### src/rtl/pic_priority_resolver_if.sv
// 8259 priority-resolver bus: request pins, mode bits, acknowledge/EOI
// strobes in; INT, IRR/ISR readback and vector ID out.
interface pic_priority_resolver_if;
  logic [7:0] ir_in;
  logic       ltim;
  logic [7:0] imr;
  logic       aeoi;
  logic       inta_first;
  logic       inta_second;
  logic       eoi_valid;
  logic       eoi_specific;
  logic [2:0] eoi_level;
  logic       rotate_en;
  logic       int_req;
  logic [7:0] irr;
  logic [7:0] isr;
  logic [2:0] highest_isr;
  logic [2:0] vector_id;
  logic       vector_valid;

  modport master (
    output ir_in, ltim, imr, aeoi,
    output inta_first, inta_second,
    output eoi_valid, eoi_specific, eoi_level,
    output rotate_en,
    input  int_req, irr, isr, highest_isr,
    input  vector_id, vector_valid
  );

  modport slave (
    input  ir_in, ltim, imr, aeoi,
    input  inta_first, inta_second,
    input  eoi_valid, eoi_specific, eoi_level,
    input  rotate_en,
    output int_req, irr, isr, highest_isr,
    output vector_id, vector_valid
  );
endinterface

### src/rtl/pic_priority_resolver.sv
// 8259 IRR/ISR + priority resolver. Ports: clk, rst_n (async low),
// bus (slave): IR pins, mask, modes, INTA/EOI strobes -> INT, IRR, ISR, ID.
module pic_priority_resolver #(
  parameter int         NUM_IR      = 8,
  parameter logic [2:0] SPURIOUS_ID = 3'd7
) (
  input logic                    clk,
  input logic                    rst_n,
  pic_priority_resolver_if.slave bus
);

  logic [NUM_IR-1:0] r_irr;
  logic [NUM_IR-1:0] r_isr;
  logic [NUM_IR-1:0] r_prev;
  logic [2:0]        r_lp;
  logic              r_int;
  logic [2:0]        r_vid;
  logic              r_vv;
  logic              r_spur;

  // {found, index} of the highest-priority set bit; the scan runs
  // lowest->highest priority so the last hit wins.
  function automatic logic [3:0] f_pick(
    input logic [7:0] v,
    input logic [2:0] lp
  );
    logic [2:0] idx;
    f_pick = 4'd0;
    for (int k = 7; k >= 0; k--) begin
      idx = lp + 3'd1 + 3'(k);
      if (v[idx]) f_pick = {1'b1, idx};
    end
  endfunction

  logic [7:0] w_cand;
  logic [3:0] w_win;
  logic [3:0] w_hi;
  logic [2:0] w_win_rank;
  logic [2:0] w_hi_rank;
  logic       w_int;
  logic       w_ack;
  logic [7:0] w_ack_mask;
  logic [2:0] w_eoi_idx;
  logic       w_eoi_hit;
  logic [7:0] w_eoi_mask;
  logic       w_aeoi_hit;
  logic [7:0] w_aeoi_mask;
  logic [7:0] w_irr_cap;

  assign w_cand     = r_irr & ~bus.imr;
  assign w_win      = f_pick(w_cand, r_lp);
  assign w_hi       = f_pick(r_isr, r_lp);
  // rank 0 = highest priority
  assign w_win_rank = w_win[2:0] - r_lp - 3'd1;
  assign w_hi_rank  = w_hi[2:0] - r_lp - 3'd1;
  assign w_int      = w_win[3] & (~w_hi[3] | (w_win_rank < w_hi_rank));

  assign w_ack      = bus.inta_first & w_win[3];
  assign w_ack_mask = w_ack ? (8'd1 << w_win[2:0]) : 8'd0;

  // an empty ISR yields index 0 with r_isr[0]=0, so no hit
  assign w_eoi_idx  = bus.eoi_specific ? bus.eoi_level : w_hi[2:0];
  assign w_eoi_hit  = bus.eoi_valid & r_isr[w_eoi_idx];
  assign w_eoi_mask = w_eoi_hit ? (8'd1 << w_eoi_idx) : 8'd0;

  assign w_aeoi_hit  = bus.inta_second & bus.aeoi & ~r_spur;
  assign w_aeoi_mask = w_aeoi_hit ? (8'd1 << r_vid) : 8'd0;

  assign w_irr_cap = bus.ltim ? bus.ir_in
                              : (r_irr | (bus.ir_in & ~r_prev));

  always_ff @(posedge clk or negedge rst_n) begin
    if (!rst_n) begin
      r_irr  <= '0;
      r_isr  <= '0;
      r_prev <= '0;
      r_lp   <= 3'd7;
      r_int  <= 1'b0;
      r_vid  <= 3'd0;
      r_vv   <= 1'b0;
      r_spur <= 1'b0;
    end else begin
      r_prev <= bus.ir_in;
      r_irr  <= w_irr_cap & ~w_ack_mask;
      r_isr  <= (r_isr & ~w_eoi_mask & ~w_aeoi_mask) | w_ack_mask;
      r_int  <= bus.inta_first ? 1'b0 : w_int;
      r_vv   <= bus.inta_second;
      if (bus.inta_first) begin
        r_vid  <= w_win[3] ? w_win[2:0] : SPURIOUS_ID;
        r_spur <= ~w_win[3];
      end
      // explicit EOI rotation takes precedence over AEOI rotation
      if (bus.rotate_en && w_eoi_hit)
        r_lp <= w_eoi_idx;
      else if (bus.rotate_en && w_aeoi_hit)
        r_lp <= r_vid;
    end
  end

  assign bus.int_req      = r_int;
  assign bus.irr          = r_irr;
  assign bus.isr          = r_isr;
  assign bus.highest_isr  = w_hi[2:0];
  assign bus.vector_id    = r_vid;
  assign bus.vector_valid = r_vv;

endmodule

### src/flat_wrapper.sv
// flat-port wrapper written by rule: the top's interface ports become plain ports
module pic_priority_resolver_flat 
#(
  parameter int         NUM_IR      = 8,
  parameter logic [2:0] SPURIOUS_ID = 3'd7
)
  (clk, rst_n, bus_ir_in, bus_ltim, bus_imr, bus_aeoi, bus_inta_first, bus_inta_second, bus_eoi_valid, bus_eoi_specific, bus_eoi_level, bus_rotate_en, bus_int_req, bus_irr, bus_isr, bus_highest_isr, bus_vector_id, bus_vector_valid);
  pic_priority_resolver_if bus_i ();
  input logic clk;
  input logic rst_n;
  input wire logic [$bits(bus_i.ir_in)-1:0] bus_ir_in;
  input wire logic [$bits(bus_i.ltim)-1:0] bus_ltim;
  input wire logic [$bits(bus_i.imr)-1:0] bus_imr;
  input wire logic [$bits(bus_i.aeoi)-1:0] bus_aeoi;
  input wire logic [$bits(bus_i.inta_first)-1:0] bus_inta_first;
  input wire logic [$bits(bus_i.inta_second)-1:0] bus_inta_second;
  input wire logic [$bits(bus_i.eoi_valid)-1:0] bus_eoi_valid;
  input wire logic [$bits(bus_i.eoi_specific)-1:0] bus_eoi_specific;
  input wire logic [$bits(bus_i.eoi_level)-1:0] bus_eoi_level;
  input wire logic [$bits(bus_i.rotate_en)-1:0] bus_rotate_en;
  output wire logic [$bits(bus_i.int_req)-1:0] bus_int_req;
  output wire logic [$bits(bus_i.irr)-1:0] bus_irr;
  output wire logic [$bits(bus_i.isr)-1:0] bus_isr;
  output wire logic [$bits(bus_i.highest_isr)-1:0] bus_highest_isr;
  output wire logic [$bits(bus_i.vector_id)-1:0] bus_vector_id;
  output wire logic [$bits(bus_i.vector_valid)-1:0] bus_vector_valid;
  assign bus_i.ir_in = bus_ir_in;
  assign bus_i.ltim = bus_ltim;
  assign bus_i.imr = bus_imr;
  assign bus_i.aeoi = bus_aeoi;
  assign bus_i.inta_first = bus_inta_first;
  assign bus_i.inta_second = bus_inta_second;
  assign bus_i.eoi_valid = bus_eoi_valid;
  assign bus_i.eoi_specific = bus_eoi_specific;
  assign bus_i.eoi_level = bus_eoi_level;
  assign bus_i.rotate_en = bus_rotate_en;
  assign bus_int_req = bus_i.int_req;
  assign bus_irr = bus_i.irr;
  assign bus_isr = bus_i.isr;
  assign bus_highest_isr = bus_i.highest_isr;
  assign bus_vector_id = bus_i.vector_id;
  assign bus_vector_valid = bus_i.vector_valid;
  pic_priority_resolver #(.NUM_IR(NUM_IR), .SPURIOUS_ID(SPURIOUS_ID)) u_core (.clk(clk), .rst_n(rst_n), .bus(bus_i));
endmodule
### config.mk
export PLATFORM = asap7
export DESIGN_NAME = pic_priority_resolver_flat
export DESIGN_NICKNAME = d
export VERILOG_FILES = /design/src/rtl/pic_priority_resolver_if.sv /design/src/rtl/pic_priority_resolver.sv /design/src/flat_wrapper.sv
export SDC_FILE = /design/constraint.sdc
export NUM_CORES = 1
export LEC_CHECK = 0
export BUFFER_PORTS_ARGS = -buffer_cell BUFx3_ASAP7_75t_R
export CORE_AREA = 1 1 10.8 11
export CORNER = WC
export CTS_CLUSTER_SIZE = 10
export DETAILED_ROUTE_END_ITERATION = 16
export DIE_AREA = 0 0 11.8 12
export HOLD_SLACK_MARGIN = 3.0
export PLACE_DENSITY = 0.75
export SYNTH_ARGS = -nofsm -noshare
export SYNTH_HDL_FRONTEND = slang
export SYNTH_SLANG_ARGS = --single-unit
### constraint.sdc
# times in ps, capacitances in fF
create_clock -name clk -period 2600 [get_ports clk]
set_clock_uncertainty 20 [all_clocks]
set_input_delay 520 -clock clk [delete_from_list [all_inputs] [get_ports clk]]
set_output_delay 520 -clock clk [all_outputs]
set_load 0.5 [all_outputs]
==> flow_summary.ini, run 1 <==
[status]
status = finished clean

[worst_setup_path]
startpoint_type = flop
crit_path_frequent_cell = OR3x1
reg2reg_slack_ps = 1445
cp_cell_sequence = BUFx2 > AND2x2 > XNOR2x2 > OR3x1 > AND3x1 > OR4x1 > OA211x2 > OR3x1 > AO22x1 > BUFx3
cp-end-kind = output pin
cpPeakStageDelay_ps = 203
critPathRequiredTime_ps = 2060
ff2ff_path_depth = 16
critPathArrivalTime_ps = 916
critPathKind = reg2out
crit_slowest_cell = DFFASRHQNx1
worstPathMaxFanout = 25

[floorplan]
num_rows = 36
die-area_sq_um = 142
io_pins = 52
die_y_microns = 12
fp.dieW_microns = 11.8
start_util = 0.545
coreArea_sq_um = 95.0

[clock_tree]
cts.repair.resized = 0
postCtsHoldBufs = 0
clk_pin_slew_ps = 47
clock-sinks = 33
cts_buffer_depth = 2
htreeDepth = 2
cts_root_buf = BUFx2
cts_buffers = 5
cts_tree = done
post-cts-setup-buffers = 0
clk_latency_ps = 77

[final_layout]
syn_to_final_growth_pct = 14.0
fin_nets = 524
antenna_cells = 0
layout-drive-gt1-share = 0.400

[timing]
period_needed_ps = 1456
setup_tns_ps = 0
hold_viol = 0
max_slew_margin = 0.188
worst_slew_pin_slew_ps = 260
clock.fmax_ghz = 0.687
post-route-period-util = 0.560
layout_setup_ws_ps = 1144
setup_viol = 0
rsz0062_at_grt = no
finalMaxSlewViolations = 0

[logic_synthesis]
synth.area.top_cells = DFFASRHQNx1 (24%), OA211x2 (8.3%), OA21x2 (6.1%)
ys_warn_count = 1
yosysTopAreaCell = DFFASRHQNx1
ys_ff_latch = 33
synthesis.area_sq_um = 51.7
syn_avg_cell_area_sq_um = 0.123
synth_cell_types = 42
synthCells = 419
netlist.area_leader.share = 0.242
ys_seq_area_frac = 0.242

[min_path]
hold_depth = 1
hp-class = reg2reg

[place]
io_buffers = 51
hpwlAfterDp_microns = 947
post-place-ws_ps = 1249
gp_congestion = 0.607

[drt]
finalWirelength_microns = 1160
drc_errors = 0
wl_per_cell_microns = 2.05
via_count = 4359
ant_nets = 0
dr.pass1.iters = 5
drt_iter0_markers = 124
vias_per_cell = 7.69

[global_routing]
grt_pass1_vias = 3922
grt_overflow_total = 0
grt_max_degree = 34
grtUsageTotal = 0.0993
grt_first_pass_wirelength_microns = 1840

[job]
max_cap_violations = 0
cell type report:
cell class	count	area, sq um
Clock buffer	8	0.846
Fill cell	551	36.0
Inverter	43	1.90
Multi-Input combinational cell	323	35.4
Sequential cell	33	12.5
Tap cell	72	2.10
Tie cell	33	1.44
Timing Repair Buffer	55	4.75
path summary, 6_finish.rpt:
kind                                                           from                                   to
worst min-delay path            u_core.bus.vector_id[2]$_DFFE_PN0P_  u_core.bus.vector_id[2]$_DFFE_PN0P_
min in group asynchronous                                     rst_n          u_core.bus.isr[5]$_DFF_PN0_
worst max register to register           u_core.r_lp[1]$_DFFE_PN1P_         u_core.bus.int_req$_DFF_PN0_
worst max-delay path                     u_core.r_lp[1]$_DFFE_PN1P_                   bus_highest_isr[1]
worst min register to register  u_core.bus.vector_id[2]$_DFFE_PN0P_  u_core.bus.vector_id[2]$_DFFE_PN0P_
max in group asynchronous                                     rst_n           u_core.r_lp[1]$_DFFE_PN1P_
registers in the layout, summed over array words and instances (netlist names):
name,flops
u_core.bus.vector_valid,1
u_core.bus.isr,8
u_core.bus.irr,8
u_core.bus.vector_id,3
u_core.r_prev,8
u_core.r_lp,3
u_core.r_spur,1
u_core.bus.int_req,1
cell usage after synthesis (all sizes together):
cell	number
AO222	1
OA221	1
OA22	1
AOI22	4
OR4	4
MAJ	2
BUF	19
XOR2	4
NOR3	3
AND3	10
XNOR2	8
AO21	12
NAND3	4
OA211	37
DFFASRHQN	33
OR5	6
AND2	22
NOR2	23
AO31	1
NAND2	34
OAI21	16
AOI211	3
AO32	4
AO22	7
OR2	22
AND4	3
AO221	12
AO211	5
TIEHI	1
OR3	35
INV	43
OA21	31
AOI21	4
AOI221	2
FA	2
logic make-up (layout without fill, tap and decap cells):
group / count (synthesis) / after routing / synth area share
adders and majority gates: 4 / 4 / 0.0130
buffers and inverters: 62 / 106 / 0.0727
AOI/OAI and AO/OA: 141 / 141 / 0.338
and+or+nand+nor: 166 / 166 / 0.296
other: 1 / 33 / 0.000846
DFF: 33 / 33 / 0.242
xor gates and xnor gates: 12 / 12 / 0.0378
cell usage in the layout, fill, tap and decap left out, types with 7 or more instances in the layout:
| cell type | n |
|---|---|
| AND2x2 | 22 |
| AND3x1 | 10 |
| AO21x1 | 12 |
| AO221x1 | 12 |
| AO22x1 | 7 |
| BUFx2 | 10 |
| BUFx3 | 51 |
| DFFASRHQNx1 | 33 |
| INVx1 | 42 |
| NAND2x1 | 34 |
| NOR2x1 | 23 |
| OA211x2 | 37 |
| OA21x2 | 31 |
| OAI21x1 | 16 |
| OR2x2 | 22 |
| OR3x1 | 35 |
| TIEHIx1 | 33 |
per-layer routing:
metal,routed length (microns),share of wire,track usage
M2,398,0.34,0.225
M3,579,0.50,0.205
M7,0,0,0
M6,0,0,0
M5,44,0.038,0.0285
M4,141,0.12,0.0243
critical path, delay by kind of cell, from the launching register on:
family          cells  cell delay (ps)
simple gates        5              270
flops               1              203
buf+inv             2              169
compound gates      2              116
xor+xnor            1               70
per-stage QoR:
stage                     cells   util  hold slack (ps)  area [sq um]
after floorplan             451      -             66.2          53.1
final                       567  0.621             73.3          59.0
after detailed placement    559  0.612             75.1          58.1
after global routing        567  0.621             75.8          59.0
after global placement      559  0.612             74.7          58.1
after CTS                   567  0.621             74.0          59.0
Power of run 1 is not shown: default switching activity piles up to over one toggle a cycle in this logic, so the estimate is an artifact.
==> inputs of run 2 (changes only) <==
CORE_AREA = 1 1 10.9 11.1   (was 1 1 10.8 11)
DIE_AREA = 0 0 11.9 12.1   (was 0 0 11.8 12)
PLACE_DENSITY = 0.77   (was 0.75)
clock period = 1245 ps   (was 2600 ps; I/O delays follow)
==> flow_summary.ini, run 2 (synthesis results as in run 1) <==
[timing]
rsz0062_at_grt = no
setup_tns_ps = 0
clock.fmax_ghz = 0.893
worst_slew_pin_slew_ps = 215
setup_viol = 0
post-route-period-util = 0.900
max_slew_margin = 0.329
period_needed_ps = 1120
layout_setup_ws_ps = 125
hold_viol = 0
finalMaxSlewViolations = 0

[global_routing]
grt_pass1_vias = 3979
grt_max_degree = 35
grt_overflow_total = 0
grtUsageTotal = 0.100
grt_first_pass_wirelength_microns = 1870

[job]
max_cap_violations = 0

[clock_tree]
cts.repair.resized = 0
post-cts-setup-buffers = 0
cts_buffer_depth = 2
cts_root_buf = BUFx2
clk_latency_ps = 78
postCtsHoldBufs = 0
cts_buffers = 5
htreeDepth = 2
clock-sinks = 33
cts_tree = done
clk_pin_slew_ps = 50

[floorplan]
die-area_sq_um = 144
die_y_microns = 12.1
start_util = 0.527
num_rows = 37
io_pins = 52
fp.dieW_microns = 11.9
coreArea_sq_um = 98.2

[worst_setup_path]
critPathArrivalTime_ps = 851
cp_cell_sequence = INVx1 > BUFx2 > OA211x2 > OR3x1 > AND3x1 > OR4x1 > OA211x2 > OR3x1 > AO22x1 > BUFx3
critPathKind = reg2out
critPathRequiredTime_ps = 976
startpoint_type = flop
worstPathMaxFanout = 31
cpPeakStageDelay_ps = 184
cp-end-kind = output pin
crit_slowest_cell = DFFASRHQNx1

[final_layout]
fin_nets = 524
final_cell_mix = BUFx3 (52), INVx1 (42), OA211x2 (37), OR3x1 (35), NAND2x1 (34)
layout-drive-gt1-share = 0.400
final_common_cell = BUFx3
fin_util = 0.600
stdcell_count = 569
antenna_cells = 0
syn_to_final_growth_pct = 13.9

[drt]
finalWirelength_microns = 1190
ant_nets = 0
wl_per_cell_microns = 2.09
via_count = 4386
drc_errors = 0
drt_iter0_markers = 147
vias_per_cell = 7.71
dr.pass1.iters = 4

[place]
post-place-ws_ps = 208
hpwlAfterDp_microns = 969
gp_congestion = 0.629
io_buffers = 51
place_inst = 561

[status]
status = finished clean

[min_path]
hp-class = reg2reg
-- run 2: cell count changes in the layout (fill, tap and decap cells not counted) --
cell	change
BUFx10	-1
BUFx2	-2
BUFx3	+1
INVx3	+2
-- run 2: path summary, 6_finish.rpt --
| kind | from | to | slack (ps) | cells after the start |
|---|---|---|---|---|
| max reg2reg | u_core.r_lp[1]$_DFFE_PN1P_ | u_core.bus.int_req$_DFF_PN0_ | 195 | 16 |
| min | u_core.bus.vector_id[2]$_DFFE_PN0P_ | u_core.bus.vector_id[2]$_DFFE_PN0P_ | 73 | 1 |
| min reg2reg | u_core.bus.vector_id[2]$_DFFE_PN0P_ | u_core.bus.vector_id[2]$_DFFE_PN0P_ | 73 | 1 |
| max in group asynchronous | rst_n | u_core.r_lp[1]$_DFFE_PN1P_ | 959 | 1 |
| min in group asynchronous | rst_n | u_core.bus.isr[1]$_DFF_PN0_ | 161 | 1 |
| max | u_core.r_lp[0]$_DFFE_PN1P_ | bus_highest_isr[1] | 125 | 10 |
-- run 2: layout make-up --
class	count	area [sq um]
Multi-Input combinational cell	323	35.4
Fill cell	556	39.3
Tie cell	33	1.44
Tap cell	74	2.16
Clock buffer	6	0.569
Timing Repair Buffer	55	4.77
Clock inverter	2	0.146
Sequential cell	33	12.5
Inverter	43	1.90
-- run 2: critical path, delay by kind of cell, from the launching register on --
kind	cells	cell delay [ps]
AOI/OAI and AO/OA	3	221
and+or+nand+nor	4	204
DFF	1	184
buffers and inverters	3	159
-- run 2: per-stage QoR --
stage	cell area (sq um)	hold WS [ps]
3_5_place_dp	58.2	74.8
4_1_cts	58.9	73.5
3_3_place_gp	58.2	74.7
5_1_grt	58.9	77.8
2_1_floorplan	53.1	66.2
6_report	58.9	73.1
-- run 2: per-layer routing --
metal | share of wire | global-route usage | up-vias | wire length [microns]
M1 | - | - | 1628 | -
M2 | 0.33 | 0.225 | 2346 | 393
M3 | 0.52 | 0.216 | 346 | 614
M4 | 0.12 | 0.0176 | 66 | 139
M5 | 0.033 | 0.0259 | 0 | 39
M6 | 0 | 0 | 0 | 0
M7 | 0 | 0 | - | 0
Power of run 2 is left out for the same reason.
==> inputs of run 3 (changes only) <==
CELL_PAD_IN_SITES_DETAIL_PLACEMENT = 1   (was default)
CELL_PAD_IN_SITES_GLOBAL_PLACEMENT = 1   (was default)
CORE_AREA = 1 1 12.2 12.4   (was 1 1 10.9 11.1)
DIE_AREA = 0 0 13.2 13.4   (was 0 0 11.9 12.1)
PLACE_DENSITY = 0.76   (was 0.77)
==> flow_summary.ini, run 3 (synthesis results as in run 1) <==
[worst_setup_path]
critPathRequiredTime_ps = 976
worstPathMaxFanout = 30
crit_slowest_cell = DFFASRHQNx1
cp_cell_sequence = BUFx2 > NAND2x1 > OA211x2 > OR3x1 > AND3x1 > OR4x1 > OA211x2 > OR3x1 > AO22x1 > BUFx3
cp-end-kind = output pin
r2r_start = u_core.r_lp[1]$_DFFE_PN1P_
startpoint_type = flop
crit_family = simple AND/OR/NAND/NOR gates
critPathKind = reg2out
worstPathBufferInverterCount = 2
crit_path_start = u_core.r_lp[1]$_DFFE_PN1P_
critPathArrivalTime_ps = 868
cpPeakStageDelay_ps = 175

[floorplan]
start_util = 0.420
io_pins = 52
coreArea_sq_um = 123
fp.dieW_microns = 13.2
die-area_sq_um = 177
die_y_microns = 13.4
num_rows = 41

[drt]
drc_errors = 0
wl_per_cell_microns = 2.33
dr.pass1.iters = 4
routed-wl-m4_microns = 104
ant_nets = 0
wl_m2_microns = 495
via_count = 4339
finalWirelength_microns = 1340
drt_iter0_markers = 119
wl_m3_microns = 698
vias_per_cell = 7.52
top_layer_used = M5

[clock_tree]
postCtsHoldBufs = 0
post-cts-setup-buffers = 0
cts.repair.resized = 0
clk_pin_slew_ps = 33
clock-sinks = 33
clk_latency_ps = 80
cts_tree = done
cts_buffer_depth = 2
htreeDepth = 2
cts_buffers = 5
cts_root_buf = BUFx4

[global_routing]
grt_first_pass_wirelength_microns = 2090
grt_max_degree = 34
grt_overflow_total = 0
grt_pass1_vias = 4118
grtUsageTotal = 0.0923

[final_layout]
final_common_cell = BUFx3
layout-drive-gt1-share = 0.400
syn_to_final_growth_pct = 14.5
finalInstanceArea_sq_um = 59.3
final_cell_mix = BUFx3 (51), INVx1 (42), OA211x2 (37), OR3x1 (35), NAND2x1 (34)
antenna_cells = 0
stdcell_count = 577
fin_nets = 524

[timing]
setup_viol = 0
post-route-period-util = 0.913
hold_ws_ps = 75.3
clock.fmax_ghz = 0.880
max_slew_margin = 0.358
finalMaxSlewViolations = 0
hold_viol = 0
worst_slew_pin_slew_ps = 205
rsz0062_at_grt = no
period_needed_ps = 1137
setup_tns_ps = 0

[place]
io_buffers = 51
place_inst = 569
gp_congestion = 0.550
place_area_sq_um = 58.4
hpwlAfterDp_microns = 1090

[min_path]
hold_start = u_core.bus.vector_id[2]$_DFFE_PN0P_
hp-class = reg2reg

[job]
max_cap_violations = 0

[status]
status = finished clean
## run 3: final cells by class
class	count	area, sq um
clock buffers	6	0.685
clock inverters	2	0.160
fillers	854	63.9
inverters	43	1.90
multi-input cells	323	35.4
flip-flops and latches	33	12.5
well taps	82	2.39
tie cells	33	1.44
repair buffers	55	4.75
## run 3: worst register-to-register path: stages, from the launching register on
cell and delay (ps):
DFFASRHQNx1 175, BUFx2 142, NAND2x1 37, OA211x2 74
OR3x1 64, AND3x1 33, OR4x1 58, OA211x2 65
OAI21x1 72, AO211x2 63, AOI211x1 92, OR5x1 96
AND4x1 33
## run 3: metal layers
metal | GRT usage | up-vias
M7 | 0 | -
M6 | 0 | 0
M5 | 0.0246 | 0
M4 | 0.0156 | 40
M3 | 0.201 | 233
M2 | 0.204 | 2438
M1 | - | 1628
## run 3: stage by stage
step | worst slack [ps] | utilization
after floorplan | 275 | -
after global placement | 211 | 0.474
after detailed placement | 206 | 0.474
after CTS | 112 | 0.481
after global routing | 81.6 | 0.481
final | 108 | 0.481
## run 3: final timing paths
check / endpoint / slack [ps] / depth (start not counted)
setup / recovery: bus_highest_isr[1] / 108 / 10
hold / removal: u_core.bus.vector_id[2]$_DFFE_PN0P_ / 75 / 1
setup reg to reg: u_core.r_lp[2]$_DFFE_PN1P_ / 220 / 12
hold reg to reg: u_core.bus.vector_id[2]$_DFFE_PN0P_ / 75 / 1
max in group asynchronous: u_core.r_lp[1]$_DFFE_PN1P_ / 958 / 1
min in group asynchronous: u_core.bus.isr[1]$_DFF_PN0_ / 166 / 1
Power of run 3 is left out for the same reason.
